This run uses the ASAP7 PDK with modified .lib files. The gates' delay, capacitance and power values were changed, so the results differ from those of the original ASAP7. The other PDK files (.lef, .gds, wire RC) are unchanged.

<file path="config.mk">
export PLATFORM = asap7
export DESIGN_NAME = ivi_interval_meter_flat
export DESIGN_NICKNAME = d
export VERILOG_FILES = /design/src/rtl/ivi_pkg.sv /design/src/rtl/ivi_interval_meter_if.sv /design/src/rtl/ivi_edge_detect.sv /design/src/rtl/ivi_interval_meter.sv /design/src/flat_wrapper.sv
export SDC_FILE = /design/constraint.sdc
export NUM_CORES = 1
export LEC_CHECK = 0
export BC_NLDM_LIB_FILES = /design/modified/asap7sc7p5t_AO_RVT_FF_nldm_211120.lib /design/modified/asap7sc7p5t_INVBUF_RVT_FF_nldm_220122.lib /design/modified/asap7sc7p5t_OA_RVT_FF_nldm_211120.lib /design/modified/asap7sc7p5t_SIMPLE_RVT_FF_nldm_211120.lib /design/modified/asap7sc7p5t_SEQ_RVT_FF_nldm_220123.lib
export BUFFER_PORTS_ARGS = -buffer_cell BUFx3_ASAP7_75t_R
export CAP_MARGIN = 20
export CORE_ASPECT_RATIO = 0.6
export CORE_MARGIN = 2.5
export CORE_UTILIZATION = 55
export CORNER = BC
export DETAILED_ROUTE_END_ITERATION = 8
export PLACE_DENSITY = 0.74
export SKIP_CTS_REPAIR_TIMING = 1
export SYNTH_ARGS = -nofsm -noshare
export SYNTH_HDL_FRONTEND = slang
export SYNTH_SLANG_ARGS = --single-unit
</file>
<file path="constraint.sdc">
# times in ps, capacitances in fF
create_clock -name clk_200MHz -period 340 [get_ports clk_200MHz]
set_clock_uncertainty 15 [all_clocks]
set_input_delay 51 -clock clk_200MHz [delete_from_list [all_inputs] [get_ports clk_200MHz]]
set_output_delay 51 -clock clk_200MHz [all_outputs]
set_load 1 [all_outputs]
</file>
<file path="src/rtl/ivi_pkg.sv">
// Shared types and helpers for the IVI interval meter.
package ivi_pkg;

  typedef enum logic [2:0] {
    S_IDLE,
    S_WAIT_START,
    S_COUNT,
    S_ACCUM,
    S_DONE
  } ivi_state_e;

  // 10 ms at 200 MHz
  localparam int unsigned IVI_TIMEOUT_CYC_DEFAULT = 2000000;

  // Channel-select width; a single-bit select is kept even for tiny N_CH.
  function automatic int unsigned ivi_sel_w(input int unsigned n);
    return (n < 2) ? 1 : $clog2(n);
  endfunction

endpackage

</file>
<file path="src/rtl/ivi_interval_meter_if.sv">
// Result hand-off bundle between the interval meter and its consumer.
interface ivi_interval_meter_if #(
  parameter int unsigned CNT_W = 24
);
  logic [CNT_W-1:0] result;
  logic             result_valid;
  logic             result_ready;
  logic             overflow;
  logic             timeout;

  modport master (
    output result, result_valid, overflow, timeout,
    input  result_ready
  );

  modport slave (
    input  result, result_valid, overflow, timeout,
    output result_ready
  );
endinterface

</file>
<file path="src/rtl/ivi_edge_detect.sv">
// Per-channel active-edge detector with selectable polarity.
module ivi_edge_detect #(
  parameter int unsigned N_CH = 4
) (
  input  logic            clk_i,
  input  logic            rst_i,
  input  logic [N_CH-1:0] rf_i,
  input  logic            pol_i,
  output logic [N_CH-1:0] edge_o
);

  logic [N_CH-1:0] rf_dly_q;

  // One-cycle history of every rf input.
  always_ff @(posedge clk_i) begin
    if (rst_i) rf_dly_q <= '0;
    else       rf_dly_q <= rf_i;
  end

  // pol_i=0 selects rising edges, pol_i=1 selects falling edges.
  always_comb begin
    edge_o = pol_i ? (rf_dly_q & ~rf_i) : (~rf_dly_q & rf_i);
  end

endmodule

</file>
<file path="src/rtl/ivi_interval_meter.sv">
// N-channel start/stop interval meter with power-of-two averaging,
// timeout and overflow flags, and a valid/ready result hand-off.
module ivi_interval_meter
  import ivi_pkg::*;
#(
  parameter int unsigned N_CH         = 4,
  parameter int unsigned CNT_W        = 24,
  parameter int unsigned AVG_MAX_LOG2 = 4,
  parameter int unsigned TIMEOUT_CYC  = IVI_TIMEOUT_CYC_DEFAULT,
  localparam int unsigned SEL_W       = ivi_sel_w(N_CH)
) (
  input  logic              clk_200MHz,
  input  logic              reset,
  input  logic [N_CH-1:0]   rf,
  input  logic              polarity,
  input  logic [SEL_W-1:0]  start_sel,
  input  logic [SEL_W-1:0]  stop_sel,
  input  logic [2:0]        avg_log2,
  input  logic              arm,
  output logic              busy,
  ivi_interval_meter_if.master res
);

  localparam int unsigned ACC_W = CNT_W + AVG_MAX_LOG2;
  localparam int unsigned N_W   = AVG_MAX_LOG2 + 1;
  localparam int unsigned TC_W  = $clog2(TIMEOUT_CYC + 1);

  localparam logic [CNT_W-1:0] CNT_MAX   = '1;
  localparam logic [2:0]       AVG_MAX_L = 3'(AVG_MAX_LOG2);
  localparam logic [TC_W-1:0]  TC_LAST   = TC_W'(TIMEOUT_CYC - 1);

  ivi_state_e       state_q, state_d;
  logic [SEL_W-1:0] start_q, start_d;
  logic [SEL_W-1:0] stop_q,  stop_d;
  logic             pol_q,   pol_d;
  logic [2:0]       avg_q,   avg_d;
  logic [CNT_W-1:0] cnt_q,   cnt_d;
  logic [CNT_W-1:0] iv_q,    iv_d;
  logic [ACC_W-1:0] acc_q,   acc_d;
  logic [N_W-1:0]   n_q,     n_d;
  logic [TC_W-1:0]  tcnt_q,  tcnt_d;
  logic [CNT_W-1:0] result_q, result_d;
  logic             ovf_q,   ovf_d;
  logic             tmo_q,   tmo_d;

  logic [N_CH-1:0]  edges;
  logic [ACC_W-1:0] acc_sum;
  logic [N_W-1:0]   n_next;
  logic [N_W-1:0]   n_target;

  ivi_edge_detect #(
    .N_CH (N_CH)
  ) u_edge (
    .clk_i  (clk_200MHz),
    .rst_i  (reset),
    .rf_i   (rf),
    .pol_i  (pol_q),
    .edge_o (edges)
  );

  // State, configuration latches, counters and output registers.
  always_ff @(posedge clk_200MHz) begin
    if (reset) begin
      state_q  <= S_IDLE;
      start_q  <= '0;
      stop_q   <= '0;
      pol_q    <= 1'b0;
      avg_q    <= '0;
      cnt_q    <= '0;
      iv_q     <= '0;
      acc_q    <= '0;
      n_q      <= '0;
      tcnt_q   <= '0;
      result_q <= '0;
      ovf_q    <= 1'b0;
      tmo_q    <= 1'b0;
    end else begin
      state_q  <= state_d;
      start_q  <= start_d;
      stop_q   <= stop_d;
      pol_q    <= pol_d;
      avg_q    <= avg_d;
      cnt_q    <= cnt_d;
      iv_q     <= iv_d;
      acc_q    <= acc_d;
      n_q      <= n_d;
      tcnt_q   <= tcnt_d;
      result_q <= result_d;
      ovf_q    <= ovf_d;
      tmo_q    <= tmo_d;
    end
  end

  // Measurement sequencing: wait for start, count to stop, accumulate, report.
  always_comb begin
    state_d  = state_q;
    start_d  = start_q;
    stop_d   = stop_q;
    pol_d    = pol_q;
    avg_d    = avg_q;
    cnt_d    = cnt_q;
    iv_d     = iv_q;
    acc_d    = acc_q;
    n_d      = n_q;
    tcnt_d   = tcnt_q;
    result_d = result_q;
    ovf_d    = ovf_q;
    tmo_d    = tmo_q;

    acc_sum  = acc_q + ACC_W'(iv_q);
    n_next   = n_q + N_W'(1);
    n_target = N_W'(1) << avg_q;

    unique case (state_q)
      S_IDLE: begin
        if (arm) begin
          start_d = start_sel;
          stop_d  = stop_sel;
          pol_d   = polarity;
          avg_d   = (avg_log2 > AVG_MAX_L) ? AVG_MAX_L : avg_log2;
          acc_d   = '0;
          n_d     = '0;
          ovf_d   = 1'b0;
          tmo_d   = 1'b0;
          tcnt_d  = '0;
          state_d = S_WAIT_START;
        end
      end
      S_WAIT_START: begin
        if (edges[start_q]) begin
          cnt_d   = CNT_W'(1);
          state_d = S_COUNT;
        end else if (tcnt_q == TC_LAST) begin
          tmo_d    = 1'b1;
          result_d = '0;
          state_d  = S_DONE;
        end else begin
          tcnt_d = tcnt_q + TC_W'(1);
        end
      end
      S_COUNT: begin
        // A stop edge landing exactly on the saturated count is still a
        // valid measurement; overflow only fires when no stop arrives.
        if (edges[stop_q]) begin
          iv_d    = cnt_q;
          state_d = S_ACCUM;
        end else if (cnt_q == CNT_MAX) begin
          ovf_d    = 1'b1;
          result_d = CNT_MAX;
          state_d  = S_DONE;
        end else begin
          cnt_d = cnt_q + CNT_W'(1);
        end
      end
      S_ACCUM: begin
        acc_d = acc_sum;
        n_d   = n_next;
        if (n_next == n_target) begin
          result_d = CNT_W'(acc_sum >> avg_q);
          state_d  = S_DONE;
        end else begin
          tcnt_d  = '0;
          state_d = S_WAIT_START;
        end
      end
      S_DONE: begin
        if (res.result_ready) state_d = S_IDLE;
      end
      default: state_d = S_IDLE;
    endcase
  end

  // Status and result outputs are decoded straight from registered state.
  always_comb begin
    busy             = (state_q != S_IDLE);
    res.result_valid = (state_q == S_DONE);
    res.result       = result_q;
    res.overflow     = ovf_q;
    res.timeout      = tmo_q;
  end

endmodule

</file>
<file path="src/flat_wrapper.sv">
// flat-port wrapper written by rule: the top's interface ports become plain ports
module ivi_interval_meter_flat import ivi_pkg::*;
#(
  parameter int unsigned N_CH         = 4,
  parameter int unsigned CNT_W        = 24,
  parameter int unsigned AVG_MAX_LOG2 = 4,
  parameter int unsigned TIMEOUT_CYC  = IVI_TIMEOUT_CYC_DEFAULT,
  localparam int unsigned SEL_W       = ivi_sel_w(N_CH)
)
  (clk_200MHz, reset, rf, polarity, start_sel, stop_sel, avg_log2, arm, busy, res_result, res_result_valid, res_overflow, res_timeout, res_result_ready);
  ivi_interval_meter_if #(.CNT_W(CNT_W)) res_i ();
  input  logic clk_200MHz;
  input  logic reset;
  input  logic [N_CH-1:0] rf;
  input  logic polarity;
  input  logic [SEL_W-1:0] start_sel;
  input  logic [SEL_W-1:0] stop_sel;
  input  logic [2:0] avg_log2;
  input  logic arm;
  output logic busy;
  output wire logic [$bits(res_i.result)-1:0] res_result;
  output wire logic [$bits(res_i.result_valid)-1:0] res_result_valid;
  output wire logic [$bits(res_i.overflow)-1:0] res_overflow;
  output wire logic [$bits(res_i.timeout)-1:0] res_timeout;
  input wire logic [$bits(res_i.result_ready)-1:0] res_result_ready;
  assign res_result = res_i.result;
  assign res_result_valid = res_i.result_valid;
  assign res_overflow = res_i.overflow;
  assign res_timeout = res_i.timeout;
  assign res_i.result_ready = res_result_ready;
  ivi_interval_meter #(.N_CH(N_CH), .CNT_W(CNT_W), .AVG_MAX_LOG2(AVG_MAX_LOG2), .TIMEOUT_CYC(TIMEOUT_CYC)) u_core (.clk_200MHz(clk_200MHz), .reset(reset), .rf(rf), .polarity(polarity), .start_sel(start_sel), .stop_sel(stop_sel), .avg_log2(avg_log2), .arm(arm), .busy(busy), .res(res_i));
endmodule
</file>
<file path="asap7_excerpts/config.mk">
# Some lines of asap7/config.mk
# The design's config.mk overrides what is set with ?=.
export DONT_USE_CELLS          = *x1p*_ASAP7* *xp*_ASAP7*
export DONT_USE_CELLS          += SDF* ICG*
export MIN_ROUTING_LAYER       ?= M2
export MIN_CLK_ROUTING_LAYER   ?= M4
export MAX_ROUTING_LAYER       ?= M7
</file>
<file path="asap7_excerpts/tech.lef">
# Some lines of asap7/lef/asap7_tech_1x_201209.lef
LAYER M2
  TYPE ROUTING ;
  DIRECTION HORIZONTAL ;
  WIDTH 0.018 ;
  PITCH 0.045 0.036 ;
END M2
LAYER M3
  TYPE ROUTING ;
  DIRECTION VERTICAL ;
  PITCH 0.036 ;
  WIDTH 0.018 ;
END M3
LAYER M4
  TYPE ROUTING ;
  DIRECTION HORIZONTAL ;
  PITCH 0.048 ;
  WIDTH 0.024 ;
END M4
LAYER M5
  TYPE ROUTING ;
  DIRECTION VERTICAL ;
  PITCH 0.048 ;
  WIDTH 0.024 ;
END M5
LAYER M6
  TYPE ROUTING ;
  DIRECTION HORIZONTAL ;
  PITCH 0.064 ;
  WIDTH 0.032 ;
END M6
LAYER M7
  TYPE ROUTING ;
  DIRECTION VERTICAL ;
  PITCH 0.064 ;
  WIDTH 0.032 ;
  TYPE ROUTING ;
  DIRECTION VERTICAL ;
END M7
# Some lines of asap7/lef/asap7sc7p5t_28_R_1x_220121a.lef
SITE asap7sc7p5t
  CLASS CORE ;
  SIZE 0.054 BY 0.270 ;
END asap7sc7p5t
</file>
<file path="asap7_excerpts/setRC.tcl">
# Some lines of asap7/setRC.tcl
# kohm/um and fF/um, for estimates until the routed wires are extracted.
set_layer_rc -layer M2 -resistance 4.62311E-02 -capacitance 1.84542E-01
set_layer_rc -layer M3 -resistance 3.63251E-02 -capacitance 1.53955E-01
set_layer_rc -layer M4 -resistance 2.03083E-02 -capacitance 1.89434E-01
set_layer_rc -layer M5 -resistance 1.93005E-02 -capacitance 1.71593E-01
set_layer_rc -layer M6 -resistance 1.18619E-02 -capacitance 1.76146E-01
set_layer_rc -layer M7 -resistance 1.25311E-02 -capacitance 1.47030E-01
set_wire_rc -signal -resistance 3.23151E-02 -capacitance 1.73323E-01
set_wire_rc -clock -resistance 5.13971E-02 -capacitance 1.44549E-01
</file>
<file path="asap7_excerpts/modified/cells.lib">
/* Modified .lib (not the original ASAP7 values) */
/* Excerpt of the modified library that the flow read. Cells: for some kinds of gate, the type with
   the most total area after synthesis (run 1). Some cells of the worst setup path after synthesis
   (run 1) are included. Delay tables are given for some arcs of that path, cut to the rows and
   columns near its slews and loads. Further tables are examples, with their first few index points
   only. Units and nominal conditions, the same in each file, are given once. Other cells,
   attributes and tables are omitted. */
/* /design/modified/asap7sc7p5t_AO_RVT_FF_nldm_211120.lib (modified) */
library (asap7sc7p5t_AO_RVT_FF_nldm_211120) {
  delay_model : table_lookup;
  capacitive_load_unit (1,ff);
  leakage_power_unit : "1pW";
  time_unit : "1ps";
  voltage_unit : "1V";
  nom_voltage : 0.77;
  lu_table_template (delay_template_7x7_x1) {
    variable_1 : input_net_transition;
    variable_2 : total_output_net_capacitance;
  }
  cell (AOI21x1_ASAP7_75t_R) {
    area : 0.11664;
    leakage_power () {
      value : 185.823;
    }
    pin (Y) {
      direction : output;
      function : "(!A1 * !B) + (!A2 * !B)";
      timing () {
        related_pin : "A2";
        timing_sense : negative_unate;
        timing_type : combinational;
        cell_rise (delay_template_7x7_x1) {
          index_1 ("10, 20");
          index_2 ("0.36, 0.72, 1.44");
          values ( \
            "5.90182, 6.66935, 8.10373", \
            "7.14015, 8.04422, 9.70148" \
          );
        }
      }
    }
    pin (A1) {
      direction : input;
      capacitance : 1.31418;
      rise_capacitance : 1.29668;
      fall_capacitance : 1.31418;
    }
    pin (A2) {
      direction : input;
      capacitance : 1.15516;
      rise_capacitance : 1.15417;
      fall_capacitance : 1.15516;
    }
    pin (B) {
      direction : input;
      capacitance : 1.31612;
      rise_capacitance : 1.31612;
      fall_capacitance : 1.31348;
    }
  }
}
/* /design/modified/asap7sc7p5t_INVBUF_RVT_FF_nldm_220122.lib (modified) */
library (asap7sc7p5t_INVBUF_RVT_FF_nldm_211120) {
  lu_table_template (delay_template_7x7_x1) {
    variable_1 : input_net_transition;
    variable_2 : total_output_net_capacitance;
  }
  cell (BUFx2_ASAP7_75t_R) {
    area : 0.0729;
    leakage_power () {
      value : 120.03;
    }
    pin (Y) {
      direction : output;
      function : "A";
      timing () {
        related_pin : "A";
        timing_sense : positive_unate;
        timing_type : combinational;
        cell_rise (delay_template_7x7_x1) {
          index_1 ("5, 10");
          index_2 ("1.44, 2.88");
          values ( \
            "8.08479, 9.54185", \
            "9.05625, 10.5096" \
          );
        }
      }
    }
    pin (A) {
      direction : input;
      capacitance : 0.646287;
      rise_capacitance : 0.646287;
      fall_capacitance : 0.645911;
    }
  }
  cell (INVx1_ASAP7_75t_R) {
    area : 0.04374;
    leakage_power () {
      value : 39.4656;
    }
    pin (Y) {
      direction : output;
      function : "!A";
      timing () {
        related_pin : "A";
        timing_sense : negative_unate;
        timing_type : combinational;
        cell_rise (delay_template_7x7_x1) {
          index_1 ("5, 10, 20");
          index_2 ("0.72, 1.44, 2.88");
          values ( \
            "4.16993, 5.75549, 8.86027", \
            "5.35659, 7.10565, 10.1964", \
            "7.03594, 9.35923, 13.0202" \
          );
        }
      }
    }
    pin (A) {
      direction : input;
      capacitance : 0.806785;
      rise_capacitance : 0.80674;
      fall_capacitance : 0.806785;
    }
  }
}
/* /design/modified/asap7sc7p5t_OA_RVT_FF_nldm_211120.lib (modified) */
library (asap7sc7p5t_OA_RVT_FF_nldm_211120) {
  lu_table_template (delay_template_7x7_x1) {
    variable_1 : input_net_transition;
    variable_2 : total_output_net_capacitance;
  }
  power_lut_template (power_template_7x7_x1) {
    variable_1 : input_transition_time;
    variable_2 : total_output_net_capacitance;
  }
  cell (OA211x2_ASAP7_75t_R) {
    area : 0.11664;
    leakage_power () {
      value : 179.088;
    }
    pin (Y) {
      direction : output;
      function : "(A1 * B * C) + (A2 * B * C)";
      timing () {
        related_pin : "A1";
        timing_sense : positive_unate;
        timing_type : combinational;
        cell_rise (delay_template_7x7_x1) {
          index_1 ("5, 10, 20");
          index_2 ("1.44, 2.88, 5.76");
          values ( \
            "10.2603, 11.7891, 14.314", \
            "11.0127, 12.4908, 15.0279", \
            "12.4614, 13.9754, 16.5029" \
          );
        }
      }
      internal_power () {
        related_pin : "C";
        when : "(!A1 * A2 * B)";
        rise_power (power_template_7x7_x1) {
          index_1 ("5, 10");
          index_2 ("1.44, 2.88");
          values ( \
            "0.389412, 0.399592", \
            "0.385801, 0.395637" \
          );
        }
      }
    }
    pin (A1) {
      direction : input;
      capacitance : 0.541166;
      rise_capacitance : 0.536639;
      fall_capacitance : 0.541166;
    }
    pin (A2) {
      direction : input;
      capacitance : 0.570419;
      rise_capacitance : 0.570067;
      fall_capacitance : 0.570419;
    }
    pin (B) {
      direction : input;
      capacitance : 0.437017;
      rise_capacitance : 0.437017;
      fall_capacitance : 0.430291;
    }
    pin (C) {
      direction : input;
      capacitance : 0.447261;
      rise_capacitance : 0.447261;
      fall_capacitance : 0.439142;
    }
  }
}
/* /design/modified/asap7sc7p5t_SIMPLE_RVT_FF_nldm_211120.lib (modified) */
library (asap7sc7p5t_SIMPLE_RVT_FF_nldm_250407) {
  lu_table_template (delay_template_7x7) {
    variable_1 : input_net_transition;
    variable_2 : total_output_net_capacitance;
  }
  power_lut_template (power_template_7x7) {
    variable_1 : input_transition_time;
    variable_2 : total_output_net_capacitance;
  }
  cell (AND2x2_ASAP7_75t_R) {
    area : 0.08748;
    cell_leakage_power : 156.276;
    leakage_power () {
      value : 156.276;
    }
    pin (Y) {
      direction : output;
      function : "(A * B)";
      timing () {
        related_pin : "A";
        timing_sense : positive_unate;
        timing_type : combinational;
        cell_rise (delay_template_7x7) {
          index_1 ("5, 10");
          index_2 ("1.44, 2.88, 5.76");
          values ( \
            "9.23567, 10.8171, 13.5451", \
            "9.85213, 11.432, 14.1564" \
          );
        }
      }
    }
    pin (A) {
      direction : input;
      capacitance : 0.52594;
      rise_capacitance : 0.52594;
      fall_capacitance : 0.515439;
    }
    pin (B) {
      direction : input;
      capacitance : 0.53662;
      rise_capacitance : 0.535809;
      fall_capacitance : 0.53662;
    }
  }
  cell (MAJx2_ASAP7_75t_R) {
    area : 0.13122;
    cell_leakage_power : 174.746;
    leakage_power () {
      value : 174.746;
    }
    pin (Y) {
      direction : output;
      function : "(A * B) + (A * C) + (B * C)";
      timing () {
        related_pin : "A";
        timing_sense : positive_unate;
        timing_type : combinational;
        cell_rise (delay_template_7x7) {
          index_1 ("5, 10, 20");
          index_2 ("1.44, 2.88");
          values ( \
            "14.5688, 16.8228", \
            "15.835, 18.0856", \
            "18.3398, 20.5836" \
          );
        }
      }
    }
    pin (A) {
      direction : input;
      capacitance : 0.726098;
      rise_capacitance : 0.726098;
      fall_capacitance : 0.725761;
    }
    pin (B) {
      direction : input;
      capacitance : 1.37577;
      rise_capacitance : 1.36362;
      fall_capacitance : 1.37577;
    }
    pin (C) {
      direction : input;
      capacitance : 1.18477;
      rise_capacitance : 1.18196;
      fall_capacitance : 1.18477;
    }
  }
  cell (NAND2x1_ASAP7_75t_R) {
    area : 0.08748;
    cell_leakage_power : 89.818;
    leakage_power () {
      value : 89.818;
    }
    pin (Y) {
      direction : output;
      function : "(!A) + (!B)";
      timing () {
        related_pin : "A";
        timing_sense : negative_unate;
        timing_type : combinational;
        cell_rise (delay_template_7x7) {
          index_1 ("5, 10");
          index_2 ("0.72, 1.44");
          values ( \
            "5.66111, 7.12276", \
            "6.85761, 8.32799" \
          );
        }
      }
      internal_power () {
        related_pin : "B";
        rise_power (power_template_7x7) {
          index_1 ("5, 10, 20");
          index_2 ("0.72, 1.44");
          values ( \
            "0.427337, 0.467217", \
            "0.389756, 0.424357", \
            "0.376471, 0.39717" \
          );
        }
      }
    }
    pin (A) {
      direction : input;
      capacitance : 1.14372;
      rise_capacitance : 1.14372;
      fall_capacitance : 1.10803;
    }
    pin (B) {
      direction : input;
      capacitance : 1.14538;
      rise_capacitance : 1.14368;
      fall_capacitance : 1.14538;
    }
  }
  cell (NOR2x1_ASAP7_75t_R) {
    area : 0.08748;
    cell_leakage_power : 117.435;
    leakage_power () {
      value : 117.435;
    }
    pin (Y) {
      direction : output;
      function : "(!A * !B)";
      timing () {
        related_pin : "A";
        timing_sense : negative_unate;
        timing_type : combinational;
        cell_rise (delay_template_7x7) {
          index_1 ("5, 10, 20");
          index_2 ("0.72, 1.44");
          values ( \
            "5.21697, 6.66946", \
            "6.15405, 7.6529", \
            "7.36131, 9.14835" \
          );
        }
      }
    }
    pin (A) {
      direction : input;
      capacitance : 1.52522;
      rise_capacitance : 1.47385;
      fall_capacitance : 1.52522;
    }
    pin (B) {
      direction : input;
      capacitance : 1.54587;
      rise_capacitance : 1.54587;
      fall_capacitance : 1.54312;
    }
  }
  cell (OR2x6_ASAP7_75t_R) {
    area : 0.17496;
    pin (Y) {
      direction : output;
      function : "(A) + (B)";
      timing () {
        related_pin : "B";
        timing_sense : positive_unate;
        timing_type : combinational;
        cell_fall (delay_template_7x7) {
          index_1 ("5, 10, 20, 40");
          index_2 ("2.88, 5.76");
          values ( \
            "16.7217, 18.5591", \
            "17.8216, 19.6583", \
            "19.937, 21.7694", \
            "23.4235, 25.3086" \
          );
        }
      }
    }
    pin (A) {
      direction : input;
      capacitance : 1.24652;
      rise_capacitance : 1.24652;
      fall_capacitance : 1.2455;
    }
    pin (B) {
      direction : input;
      capacitance : 1.2412;
      rise_capacitance : 1.21337;
      fall_capacitance : 1.2412;
    }
  }
  cell (OR3x1_ASAP7_75t_R) {
    area : 0.08748;
    cell_leakage_power : 108.482;
    leakage_power () {
      value : 108.482;
    }
    pin (Y) {
      direction : output;
      function : "(A) + (B) + (C)";
    }
    pin (A) {
      direction : input;
      capacitance : 0.732138;
      rise_capacitance : 0.732138;
      fall_capacitance : 0.730763;
    }
    pin (B) {
      direction : input;
      capacitance : 0.686769;
      rise_capacitance : 0.673635;
      fall_capacitance : 0.686769;
    }
    pin (C) {
      direction : input;
      capacitance : 0.72382;
      rise_capacitance : 0.709143;
      fall_capacitance : 0.72382;
    }
  }
  cell (OR3x2_ASAP7_75t_R) {
    area : 0.10206;
    pin (Y) {
      direction : output;
      function : "(A) + (B) + (C)";
      timing () {
        related_pin : "A";
        timing_sense : positive_unate;
        timing_type : combinational;
        cell_fall (delay_template_7x7) {
          index_1 ("10, 20, 40");
          index_2 ("2.88, 5.76");
          values ( \
            "24.4496, 28.7533", \
            "27.038, 31.3348", \
            "32.0739, 36.3842" \
          );
        }
      }
      timing () {
        related_pin : "C";
        timing_sense : positive_unate;
        timing_type : combinational;
        cell_fall (delay_template_7x7) {
          index_1 ("10, 20, 40");
          index_2 ("2.88, 5.76");
          values ( \
            "25.7004, 29.9906", \
            "27.2432, 31.5398", \
            "29.9887, 34.3464" \
          );
        }
      }
    }
    pin (A) {
      direction : input;
      capacitance : 0.73312;
      rise_capacitance : 0.73312;
      fall_capacitance : 0.73196;
    }
    pin (B) {
      direction : input;
      capacitance : 0.68671;
      rise_capacitance : 0.673447;
      fall_capacitance : 0.68671;
    }
    pin (C) {
      direction : input;
      capacitance : 0.720617;
      rise_capacitance : 0.706012;
      fall_capacitance : 0.720617;
    }
  }
  cell (OR4x1_ASAP7_75t_R) {
    area : 0.10206;
    pin (Y) {
      direction : output;
      function : "(A) + (B) + (C) + (D)";
      timing () {
        related_pin : "C";
        timing_sense : positive_unate;
        timing_type : combinational;
        cell_fall (delay_template_7x7) {
          index_1 ("5, 10, 20, 40, 80");
          index_2 ("0.72, 1.44, 2.88, 5.76, 11.52");
          values ( \
            "22.76, 25.383, 29.664, 36.8716, 49.7166", \
            "23.573, 26.1839, 30.4697, 37.6789, 50.5294", \
            "25.181, 27.7886, 32.0747, 39.2864, 52.1364", \
            "27.8884, 30.5946, 34.9344, 42.2228, 55.1027", \
            "32.1157, 34.8922, 39.3726, 46.8113, 59.9392" \
          );
        }
      }
    }
    pin (A) {
      direction : input;
      capacitance : 0.735762;
      rise_capacitance : 0.735762;
      fall_capacitance : 0.734026;
    }
    pin (B) {
      direction : input;
      capacitance : 0.687282;
      rise_capacitance : 0.674401;
      fall_capacitance : 0.687282;
    }
    pin (C) {
      direction : input;
      capacitance : 0.685814;
      rise_capacitance : 0.671626;
      fall_capacitance : 0.685814;
    }
    pin (D) {
      direction : input;
      capacitance : 0.706096;
      rise_capacitance : 0.69067;
      fall_capacitance : 0.706096;
    }
  }
  cell (XNOR2x2_ASAP7_75t_R) {
    area : 0.16038;
    cell_leakage_power : 376.651;
    leakage_power () {
      value : 376.651;
    }
    pin (Y) {
      direction : output;
      function : "(A * B) + (!A * !B)";
      timing () {
        related_pin : "A";
        timing_sense : non_unate;
        timing_type : combinational;
        cell_rise (delay_template_7x7) {
          index_1 ("5, 10, 20");
          index_2 ("1.44, 2.88");
          values ( \
            "14.3074, 15.8719", \
            "15.1046, 16.6728", \
            "16.4999, 18.0661" \
          );
        }
      }
    }
    pin (A) {
      direction : input;
      capacitance : 1.38527;
      rise_capacitance : 1.37706;
      fall_capacitance : 1.38527;
    }
    pin (B) {
      direction : input;
      capacitance : 1.29836;
      rise_capacitance : 1.29836;
      fall_capacitance : 1.17532;
    }
  }
}
/* /design/modified/asap7sc7p5t_SEQ_RVT_FF_nldm_220123.lib (modified) */
library (asap7sc7p5t_SEQ_RVT_FF_nldm_220123) {
  lu_table_template (delay_template_7x7) {
    variable_1 : input_net_transition;
    variable_2 : total_output_net_capacitance;
  }
  power_lut_template (passive_power_template_7x1) {
    variable_1 : input_transition_time;
  }
  cell (DFFHQNx1_ASAP7_75t_R) {
    area : 0.2916;
    leakage_power () {
      value : 379.759;
    }
    pin (QN) {
      direction : output;
      function : "IQN";
      timing () {
        related_pin : "CLK";
        timing_sense : non_unate;
        timing_type : rising_edge;
        cell_fall (delay_template_7x7) {
          index_1 ("5, 10");
          index_2 ("2.88, 5.76, 11.52");
          values ( \
            "32.0054, 38.8276, 50.2064", \
            "33.1831, 40.0046, 51.372" \
          );
        }
      }
    }
    pin (CLK) {
      direction : input;
      capacitance : 0.584651;
      rise_capacitance : 0.579543;
      fall_capacitance : 0.584651;
      internal_power () {
        when : "(!D * !QN)";
        fall_power (passive_power_template_7x1) {
          index_1 ("5, 10, 20");
          values ( \
            "0.934321, 0.926779, 0.920067" \
          );
        }
      }
    }
    pin (D) {
      direction : input;
      capacitance : 0.695912;
      rise_capacitance : 0.695912;
      fall_capacitance : 0.693567;
    }
    ff (IQN,IQNN) {
      clocked_on : "CLK";
      next_state : "!D";
    }
  }
}
</file>
# results with the modified .lib
**After elaboration in Yosys (flattened, before gate mapping)**

Index checks and enable logic that the tools add are counted.

- $add $sub $neg: 4
- Order comparisons: 3
- Equal/unequal tests: 20
- Shift-type cells: 2
- Muxes and demuxes: 40
- Bitwise gates (word level): 4
- Reduce and logical (&&, ||, !) cells: 17

Operator list:

| cell | number |
|---|---|
| 24-bit two-way mux | 8 |
| 21-bit two-way mux | 4 |
| 24-bit case mux with 3 select lines | 1 |
| 21-bit case mux with 3 select lines | 1 |
| 28-bit case mux with 2 select lines | 1 |
| 24-bit case mux with 2 select lines | 1 |
| 28-bit by 24-bit adder with 28-bit output | 1 |
| 28-bit two-way mux | 1 |
| 28-bit by 3-bit >> shifter with 24-bit output | 1 |
| 24-bit by 1-bit adder with 24-bit output, second input constant | 1 |
| 24-bit equality test, second input constant | 1 |
| 3-bit two-way mux | 8 |
| 21-bit by 1-bit adder with 21-bit output, second input constant | 1 |
| 21-bit equality test, second input constant | 1 |
| 4-bit AND reduction | 4 |
| 3-bit case mux with 5 select lines | 1 |
| 2-bit inequality test, second input constant | 6 |
| 2-bit by 1-bit inequality test with 1-bit output, second input constant | 5 |
| 5-bit case mux with 2 select lines | 1 |
| 3-bit nonzero test | 3 |
| 4-bit AND | 2 |
| 4-bit NOT | 2 |
| 2-bit nonzero test | 4 |
| 1-bit two-way mux | 7 |
| other kinds (17) | 24 |

- Flip-flop bits (word level): 143
- Input bits: 16
- Output and inout port bits: 28
- Logic and storage cells: 104

**Depth between registers and ports, before layout**

Gate-level depths: netlist (run 1).

- Depth after elaboration: 7
- Mapped depth: 12
- Depth with buffers taken out: 12

**Cells and area by module**

From an unflattened synthesis (run 1), not the netlist that was laid out.

- Cells, all modules: 1,176
- Area total of the unflattened synthesis: 144.050 um2

By module, submodules not included:

| module | instances | cells each | area an instance (um2) | sequential area each (um2) |
|---|---|---|---|---|
| ivi_interval_meter | 1 | 1,151 | 141.134 | 40.532 |
| ivi_edge_detect | 1 | 25 | 2.916 | 1.166 |

**Worst setup path after synthesis (run 1)**

Ideal clock, no wire load.

- Path type: register to register
- From: reg u_core.tcnt_q[0]
- To: reg u_core.tcnt_q[20]
- Library setup time: 11.7 ps
- Data arrival time: 277.8 ps
- Setup slack: 35.5 ps
- Cell stages (with the launch flop): 10
- Path buffers: 0
- Period minus slack after synthesis: 304.5 ps
- Path through: DFFHQNx1 > OR3x2 > OR5x1 > OR4x1 > OR3x2 > OR3x1 > OR2x6 > OR3x1 > OR4x1 > AOI21x1

- Longest elaborated chain between the ends: 4
- Elaborated cells on any way between the ends: 7
- Those cells by class: add/sub (1); eq/ne (2); mux (3); reduce/logical (1)

Ends and longest elaborated chain:

| what | line | RTL |
|---|---|---|
| from (decl) | ivi_interval_meter.sv:41 | `logic [TC_W-1:0] tcnt_q, tcnt_d;` |
| from (signal assigned) | ivi_interval_meter.sv:87 | `tcnt_q <= tcnt_d;` |
| 21-bit by 1-bit adder with 21-bit output | ivi_interval_meter.sv:138 | `tcnt_d = tcnt_q + TC_W'(1);` |
| 21-bit two-way mux | ivi_interval_meter.sv:133 | `end else if (tcnt_q == TC_LAST) begin` |
| 21-bit two-way mux | ivi_interval_meter.sv:130 | `if (edges[start_q]) begin` |
| 21-bit case mux with 3 select lines | ivi_interval_meter.sv:114 | `unique case (state_q)` |

Parallel ways exist; a longest one is shown, timed or not. The select of a mux whose other input is x is not followed.
A chain may end at the register's enable or synchronous reset.

**Worst setup path after layout (run 1)**

- From: reg u_core.tcnt_q[2]
- To: reg u_core.tcnt_q[20]

Same word-level chain as after synthesis.

**Use of the excerpt's cells after synthesis (run 1)**

Cells by type:

| library cell | number | area (um2) |
|---|---|---|
| DFFHQNx1 | 143 | 41.699 |
| NAND2x1 | 123 | 10.760 |
| OA211x2 | 71 | 8.281 |
| OR3x1 | 79 | 6.911 |
| AND2x2 | 77 | 6.736 |
| AOI21x1 | 56 | 6.532 |
| XNOR2x2 | 39 | 6.255 |
| BUFx2 | 83 | 6.051 |
| INVx1 | 106 | 4.636 |
| NOR2x1 | 49 | 4.287 |
| OR4x1 | 19 | 1.939 |
| MAJx2 | 8 | 1.050 |
| OR3x2 | 2 | 0.204 |
| OR2x6 | 1 | 0.175 |
| types not in the excerpt (24) | 378 | 46.277 |
| all cells | 1,234 | 151.792 |

**Slew, load and delay along the worst setup path after synthesis (run 1)**

Ideal clock, no wire load.

- Path type: register to register
- Clock arrival at the launching flip-flop: 0.0 ps

Arc by arc:

| library cell | arc | transitions | slew at the input (ps) | load capacitance (fF) | arc delay (ps) | output arrival (ps) |
|---|---|---|---|---|---|---|
| DFFHQNx1 | CLK to QN | rise to fall | 0.0 | 5.75 | 37.6 | 37.6 |
| OR3x2 | A to Y | fall to fall | 29.4 | 5.62 | 33.5 | 71.1 |
| OR5x1 | E to Y | fall to fall | 19.0 | 3.71 | 40.4 | 111.5 |
| OR4x1 | C to Y | fall to fall | 24.3 | 3.19 | 33.5 | 145.0 |
| OR3x2 | C to Y | fall to fall | 20.3 | 3.20 | 27.8 | 172.8 |
| OR3x1 | C to Y | fall to fall | 13.5 | 3.07 | 26.0 | 198.7 |
| OR2x6 | B to Y | fall to fall | 18.1 | 4.32 | 20.5 | 219.2 |
| OR3x1 | C to Y | fall to fall | 8.6 | 3.12 | 25.3 | 244.5 |
| OR4x1 | C to Y | fall to fall | 18.5 | 1.16 | 26.5 | 271.0 |
| AOI21x1 | A2 to Y | fall to rise | 11.1 | 0.70 | 6.8 | 277.8 |

- Data arrival time: 277.8 ps
- Data required time: 313.3 ps
- Setup slack: 35.5 ps

# results with the modified .lib
==> impl_metrics.tcl, run 1 <==
set metrics [dict create \
    gp_congestion 0.587 \
    synth_common_cells "DFFHQNx1 (143), NAND2x1 (123), INVx1 (106), BUFx2 (83), OR3x1 (79)" \
    worst_skew_pair.late_latency_ps 42 \
    synth.top_cell.area_share_pct 27.5 \
    cap_viol_max_count 0 \
    worst_ep_arrival_time_ps 330 \
    synth_top_area_cells "DFFHQNx1 (27%), NAND2x1 (7.1%), OA211x2 (5.5%), OR3x1 (4.6%), AND2x2 (4.4%)" \
    synth_seq_cells 143 \
    ir_worst_vdd_mv 10.9 \
    synthArstFlopShare_pct 0 \
    initial_core_util_pct 57.2 \
    synth-seq-area-share_pct 27.5 \
    maxSlewHeadroom_pct 52.1 \
    cts_buffers 17 \
    critical_path_class "reg2reg" \
    slew_violations 0 \
    tot_gr_track_use_pct 8.16 \
    placement_row_count 46 \
    yosys.cell_count.top_type "DFFHQNx1" \
    hp-start "rf[3]" \
    cts-root-buf "BUFx8" \
    num-fill-cells 1343 \
    cts-htree-levels 4 \
    tns_ps 0 \
    timing.critical_path.from "u_core.tcnt_q[2]$_SDFFE_PP0P_" \
    syn_area_per_cell_um2 0.123 \
    first_global_vias 9952 \
    netlist_instances 1234 \
    count_of_antenna_violating_nets_left_after_detailed_routing 0 \
    drc 0 \
    drive_gt1_share_pct 35.0 \
    count_of_buffers_from_port_buffering 43 \
    final_area_um2 162 \
    vias 11222 \
    timing.rr.start "u_core.tcnt_q[2]$_SDFFE_PP0P_" \
    postPlaceCellArea_um2 154 \
    drt-pass1-iter-count 4 \
    initialDrtViolationCount 277 \
    maxClockFrequency_ghz 3.15 \
    design_power_total_mw 3.54 \
    min_period_ps 317 \
    timing.critical_path.slowest_cell_delay_ps 42 \
    critPathMaxFanout 7 \
    tritoncts "built" \
    post_layout_nonfiller_instances 1337 \
    p_leak_nw 209 \
    grt_overflow 0 \
    area_growth_syn_to_layout_pct 6.50 \
    synth_top_cell_by_area "DFFHQNx1" \
    dominantRegCellSynth "DFFHQNx1" \
    layout_worst_path_cycle_share_pct 93.3 \
    detail_route.wirelength_um 3230 \
    via_count_normalized_by_instance_count 8.39 \
    report.final.setup_viol 0 \
    clk_transition_reported_paths_ps 9 \
    yosys.cell_types.count 38 \
    placedCellCount 1303 \
    design.die.area_um2 473 \
    hold_violations 0 \
    detailed_place_hpwl_um 2410 \
    final.hold.worst_slack_ps 1.75 \
    design.portCount 44 \
    critical-path-slowest-cell "OR5x1" \
    switching_power_mw 1.07 \
    grt_start_max_net_pins 39 \
    synth_warnings 1 \
    cellPowerDensity_nw_per_um2 21900 \
    worstMarginPinSlew_ps 153 \
    synthesis.nets 1251 \
    die_w_um 26.4 \
    worst_setup_path_end_kind "flop" \
    rsz0062_at_grt "false" \
    net_switching_share_of_the_total_power_pct 30.1 \
    holdCritPathClass "in2reg" \
    setup.worst_path.start_class "flop" \
    cts.sinks 143 \
    die_height_um 17.9 \
    part_of_the_total_power_dissipated_in_sequential_elements_pct 31.2 \
    pwr-share-clk_pct 34.7 \
    antennaDiodeCount 0 \
    run_status "complete, no violations" \
    finish.net_count 1249 \
    global_route_wire_length_before_repair_um 5090 \
    required_ps 352 \
    detail_route.wl_per_cell_um 2.42 \
    placeableCoreArea_um2 266 \
    max-clock-path-buffers 2 \
    worstPathCellList "OR3x2, OR5x1, OR4x1, OR3x2, OR3x1, OR2x6, OR3x1, OR4x1, AOI21x1" \
    netlist_area_um2 152 \
    power_frac_comb_pct 34.2 \
    intPower_mw 2.47 \
]
==> sequential cells by signal, summed over array words and instances (netlist names), 2 cells and up <==
signal,flops
u_core.u_edge.rf_dly_q,4
u_core.stop_q,2
u_core.avg_q,3
u_core.state_q,3
u_core.tcnt_q,21
u_core.n_q,5
u_core.start_q,2
u_core.res.result,24
u_core.iv_q,24
u_core.acc_q,28
u_core.cnt_q,24
==> power by group through the flow <==
stage / Sequential [mW] / Clock [mW] / Combinational, mW
floorplan: 1.08 / 0 / 1.10
global placement: 1.12 / 0 / 1.19
detailed placement: 1.12 / 0 / 1.20
CTS: 1.10 / 1.24 / 1.20
global route: 1.11 / 1.26 / 1.25
finish: 1.10 / 1.23 / 1.21
==> layer usage <==
layer | up-vias | wire length, um | GRT usage (%)
M3 | 723 | 1410 | 14.4
M5 | 0 | 55 | 1.65
M2 | 6144 | 1390 | 21.3
M6 | 0 | 0 | 0
M4 | 55 | 380 | 2.40
M7 | - | 0 | 0
M1 | 4300 | - | -
==> metrics by stage <==
stage                     worst slack, ps  utilization, %
after CTS                            21.2            60.8
final                                22.7            60.9
after floorplan                      35.5               -
after global routing                 15.1            60.9
after detailed placement             31.7            57.9
after global placement               34.9            57.9
==> final cells by class <==
type | instances | area (um^2) | area share [%]
Inverter | 106 | 4.64 | 2.87
Multi-Input combinational cell | 902 | 99.4 | 61.5
Clock buffer | 20 | 5.98 | 3.70
Sequential cell | 143 | 41.7 | 25.8
Clock inverter | 12 | 1.75 | 1.08
Tap cell | 92 | 2.68 | 1.66
Timing Repair Buffer | 62 | 5.51 | 3.41
==> cell usage in the layout, fill, tap and decap left out, types with 7 or more instances in the layout <==
cell type	Yosys	layout
AO211x2	10	10
DFFHQNx1	143	143
XNOR2x2	39	39
AND3x1	51	51
NOR3x1	9	9
NAND3x1	8	8
AO221x1	17	17
OAI21x1	22	22
OR3x1	79	79
XOR2x2	33	33
AND2x2	77	77
OA211x2	71	71
OA21x2	49	49
OR4x1	19	19
NAND2x1	123	123
AO22x1	10	10
AND4x1	9	9
AO21x1	56	56
OR2x2	36	36
OA22x2	7	7
INVx1	106	106
OAI22x1	14	14
AOI211x1	19	19
MAJx2	8	8
BUFx3	0	58
AOI21x1	56	56
NOR2x1	49	49
BUFx16f	0	16
==> path summary, 6_finish.rpt <==
| check | to | slack, ps | cells past startpoint |
|---|---|---|---|
| setup / recovery | u_core.tcnt_q[20]$_SDFFE_PP0P_ | 23 | 9 |
| hold / removal | u_core.u_edge.rf_dly_q[3]$_SDFF_PP0_ | 2 | 2 |
| setup reg to reg | u_core.tcnt_q[20]$_SDFFE_PP0P_ | 23 | 9 |
| hold reg to reg | u_core.res.result[1]$_SDFFE_PP0P_ | 17 | 1 |
==> worst max-delay path: cells and delay by family, from the launching register on <==
family             cells  cell delay [ps]
AOI/OAI and AO/OA      1                7
DFF                    1               37
and+or+nand+nor        8              241
==> kinds of logic after synthesis <==
family                   after synthesis  share of synthesized area (%)
flip-flops                           143                           27.5
AO/OA/AOI/OAI                        351                           28.7
adder cells (fa/ha/maj)                9                          0.826
buffers and inverters                189                           7.04
AND/OR/NAND/NOR                      470                           28.4
XOR/XNOR                              72                           7.61
No activity file was read; power rests on OpenSTA's default activity.
==> inputs of run 2 (changes only) <==
--- a/config.mk
+++ b/config.mk
@@ -5,6 +5,7 @@
 export SDC_FILE = /design/constraint.sdc
 export NUM_CORES = 1
 export LEC_CHECK = 0
+export ABC_AREA = 1
 export BC_NLDM_LIB_FILES = /design/modified/asap7sc7p5t_AO_RVT_FF_nldm_211120.lib /design/modified/asap7sc7p5t_INVBUF_RVT_FF_nldm_220122.lib /design/modified/asap7sc7p5t_OA_RVT_FF_nldm_211120.lib /design/modified/asap7sc7p5t_SIMPLE_RVT_FF_nldm_211120.lib /design/modified/asap7sc7p5t_SEQ_RVT_FF_nldm_220123.lib
 export BUFFER_PORTS_ARGS = -buffer_cell BUFx3_ASAP7_75t_R
 export CAP_MARGIN = 20
# results with the modified .lib
==> impl_metrics.tcl, run 2 <==
set metrics [dict create \
    timing.critical_path.slowest_cell_delay_ps 54 \
    antennaDiodeCount 0 \
    placeableCoreArea_um2 274 \
    synth_warnings 1 \
    max-clock-path-buffers 2 \
    tritoncts "built" \
    detail_route.wirelength_um 3240 \
    yosys.cell_types.count 38 \
    dominantRegCellSynth "DFFHQNx1" \
    netlist_area_um2 155 \
    design.die.area_um2 480 \
    timing.hold.worst_path_depth 3 \
    finish.net_count 1407 \
    required_ps 351 \
    timing.rr.start "u_core.avg_q[2]$_SDFFE_PP0P_" \
    r2r.worst_path.cells 9 \
    die_w_um 26.7 \
    rsz0062_at_grt "false" \
    synthArstFlopShare_pct 0 \
    drive_gt1_share_pct 32.4 \
    yosys.cell_count.top_type "INVx1" \
    r2r_slack_ps 91 \
    ir_worst_vdd_mv 15.9 \
    initial_core_util_pct 56.6 \
    maxSlewHeadroom_pct 62.9 \
    cts.sinks 143 \
    holdCritPathClass "in2reg" \
    run_status "complete, no violations" \
    placement_row_count 47 \
    die_height_um 18.0 \
    syn_area_per_cell_um2 0.114 \
    hold_violations 0 \
    design.portCount 44 \
    synth-seq-area-share_pct 26.9 \
    cts-root-buf "BUFx8" \
    slew_violations 0 \
    report.final.setup_viol 0 \
    min_period_ps 249 \
    grt_overflow 0 \
    p_leak_nw 209 \
    cp_top_family "flip-flops" \
    worstMarginPinSlew_ps 119 \
    drc 0 \
    first_global_vias 9909 \
    worstPathCellList "INVx1, AND3x1, XOR2x2, OAI21x1, AND3x1, BUFx3, AND2x4, OA21x2, AOI21x1" \
    cap_viol_max_count 0 \
    grt_start_max_net_pins 49 \
    detailed_place_hpwl_um 2530 \
    synth_xor_xnor_area_share_pct 5.38 \
    maxClockFrequency_ghz 4.01 \
    critPathMaxFanout 26 \
    worstReg2RegEnd "u_core.res.result[12]$_SDFFE_PP0P_" \
    drt-pass1-iter-count 4 \
    hp-start "polarity" \
    worst_ep_arrival_time_ps 260 \
    cts_buffers 17 \
    setup.worst_path.start_class "flop" \
    synth.top_cell.area_share_pct 26.9 \
    critical_path_class "reg2reg" \
    clk_transition_reported_paths_ps 7 \
    synthesis.nets 1375 \
    simple_gate_share_of_the_synthesized_area_pct 28.1 \
    yosys.area_share.adder_pct 0.132 \
    gp_congestion 0.625 \
    synth_top_cell_by_area "DFFHQNx1" \
    synth_common_cells "INVx1 (175), OAI21x1 (151), DFFHQNx1 (143), NAND2x1 (142), OA21x2 (135)" \
    tns_ps 0 \
    layout.cells.most_common_list "INVx1 (174), OAI21x1 (151), DFFHQNx1 (143)" \
    cts-htree-levels 4 \
    worst_skew_pair.late_latency_ps 49 \
    tot_gr_track_use_pct 8.17 \
    critical-path-slowest-cell "DFFHQNx1" \
    dominant_combinational_cell_family_by_area_after_synthesis "compound AO/OA/AOI/OAI gates" \
    global_route_wire_length_before_repair_um 5100 \
    area_growth_syn_to_layout_pct 6.87 \
    synth_seq_cells 143 \
    netlist_instances 1358 \
    postPlaceCellArea_um2 158 \
    regMostFlops "u_core.acc_q" \
    worst_setup_path_end_kind "flop" \
    final_area_um2 166 \
    hold_path_end "u_core.pol_q$_SDFFE_PP0P_" \
    initialDrtViolationCount 268 \
    synth_top_area_cells "DFFHQNx1 (27%), OAI21x1 (11%), OA21x2 (8.9%), NAND2x1 (8.0%), AND2x2 (6.6%)" \
    worstPathBufferInverterCount 2 \
    length_of_routed_m3_wiring_um 1310 \
    vias 11473 \
    synth_compound_area_share_pct 31.1 \
    dr_wl_m4_um 397 \
    count_of_buffers_from_port_buffering 43 \
    cellPowerDensity_nw_per_um2 23300 \
    detail_route.wl_per_cell_um 2.16 \
    via_count_normalized_by_instance_count 7.67 \
    largest_register_ff_count 28 \
    total_routed_wire_length_on_the_m2_layer_um 1470 \
    count_of_antenna_violating_nets_left_after_detailed_routing 0 \
    critical_path.most_common_cell "AND3x1" \
    layout_commonest_cell "INVx1" \
    layout_worst_path_cycle_share_pct 73.3 \
]
==> run 2: cell count changes after synthesis, moves of 30 or more <==
cell,before,now
OAI21x1,22,151
OA21x2,49,135
OR3x1,79,3
INVx1,106,175
NOR2x1,49,114
OA211x2,71,26
AND2x2,77,117
BUFx2,83,48
AND3x1,51,84
OR2x2,36,3
XNOR2x2,39,9
==> run 2: layout make-up <==
type | count | area, um^2
clock buffers | 21 | 5.96
clock inverters | 9 | 0.729
fillers | 1469 | 108
inverters | 179 | 7.92
multi-input cells | 975 | 100
flip-flops and latches | 143 | 41.7
well taps | 94 | 2.74
repair buffers | 74 | 6.25
==> run 2: logic make-up after synthesis <==
kind of cell             Yosys count
buffers and inverters            240
AND/OR/NAND/NOR                  485
adder cells (fa/ha/maj)            1
AO/OA/AOI/OAI                    437
XOR/XNOR                          52
flip-flops                       143
==> run 2: how the worst max path moves through the flow <==
stage | start | to | slack [ps] | depth (start not counted)
after floorplan | u_core.iv_q[0]$_SDFFE_PP0P_ | u_core.res.result[12]$_SDFFE_PP0P_ | 141 | 15
after global placement | u_core.avg_q[2]$_SDFFE_PP0P_ | u_core.tcnt_q[15]$_SDFFE_PP0P_ | 107 | 10
after detailed placement | u_core.avg_q[2]$_SDFFE_PP0P_ | u_core.tcnt_q[16]$_SDFFE_PP0P_ | 103 | 10
after CTS | u_core.avg_q[1]$_SDFFE_PP0P_ | u_core.tcnt_q[19]$_SDFFE_PP0P_ | 100 | 13
after global routing | u_core.avg_q[2]$_SDFFE_PP0P_ | u_core.tcnt_q[14]$_SDFFE_PP0P_ | 87 | 10
final | u_core.avg_q[2]$_SDFFE_PP0P_ | u_core.res.result[12]$_SDFFE_PP0P_ | 91 | 9
==> run 2: metal layers <==
layer | part of all wire (%) | track usage, %
M7 | 0 | 0
M6 | 0.12 | 0
M5 | 1.6 | 1.61
M4 | 12 | 2.86
M3 | 41 | 13.3
M2 | 45 | 22.3
==> run 2: per-stage QoR <==
| step | power, mW | hold slack [ps] | worst slack [ps] | std cells | utilization (%) |
|---|---|---|---|---|---|
| after global routing | 3.94 | 0.325 | 86.7 | 1495 | 60.4 |
| after floorplan | 2.58 | 15.3 | 141 | 1358 | - |
| final | 3.85 | 2.89 | 90.7 | 1495 | 60.4 |
| after detailed placement | 2.66 | 16.4 | 103 | 1446 | 57.5 |
| after global placement | 2.65 | 16.5 | 107 | 1446 | 57.5 |
| after CTS | 3.84 | -5.23 | 100 | 1476 | 59.9 |
==> run 2: where the power goes <==
group | internal [mW] | total [mW] | switching, mW | leakage [nW]
clock | 0.851 | 1.19 | 0.335 | 8.85
combinational | 0.805 | 1.61 | 0.803 | 141
sequential | 0.989 | 1.06 | 0.0713 | 59.2
total | 2.64 | 3.85 | 1.21 | 209
==> run 2: worst register-to-register path: cells and delay by family, from the launching register on <==
| family | cells | stage delay (ps) |
|---|---|---|
| DFF | 1 | 54 |
| AOI/OAI and AO/OA | 3 | 31 |
| and+or+nand+nor | 3 | 66 |
| buffers and inverters | 2 | 41 |
| xor gates and xnor gates | 1 | 21 |
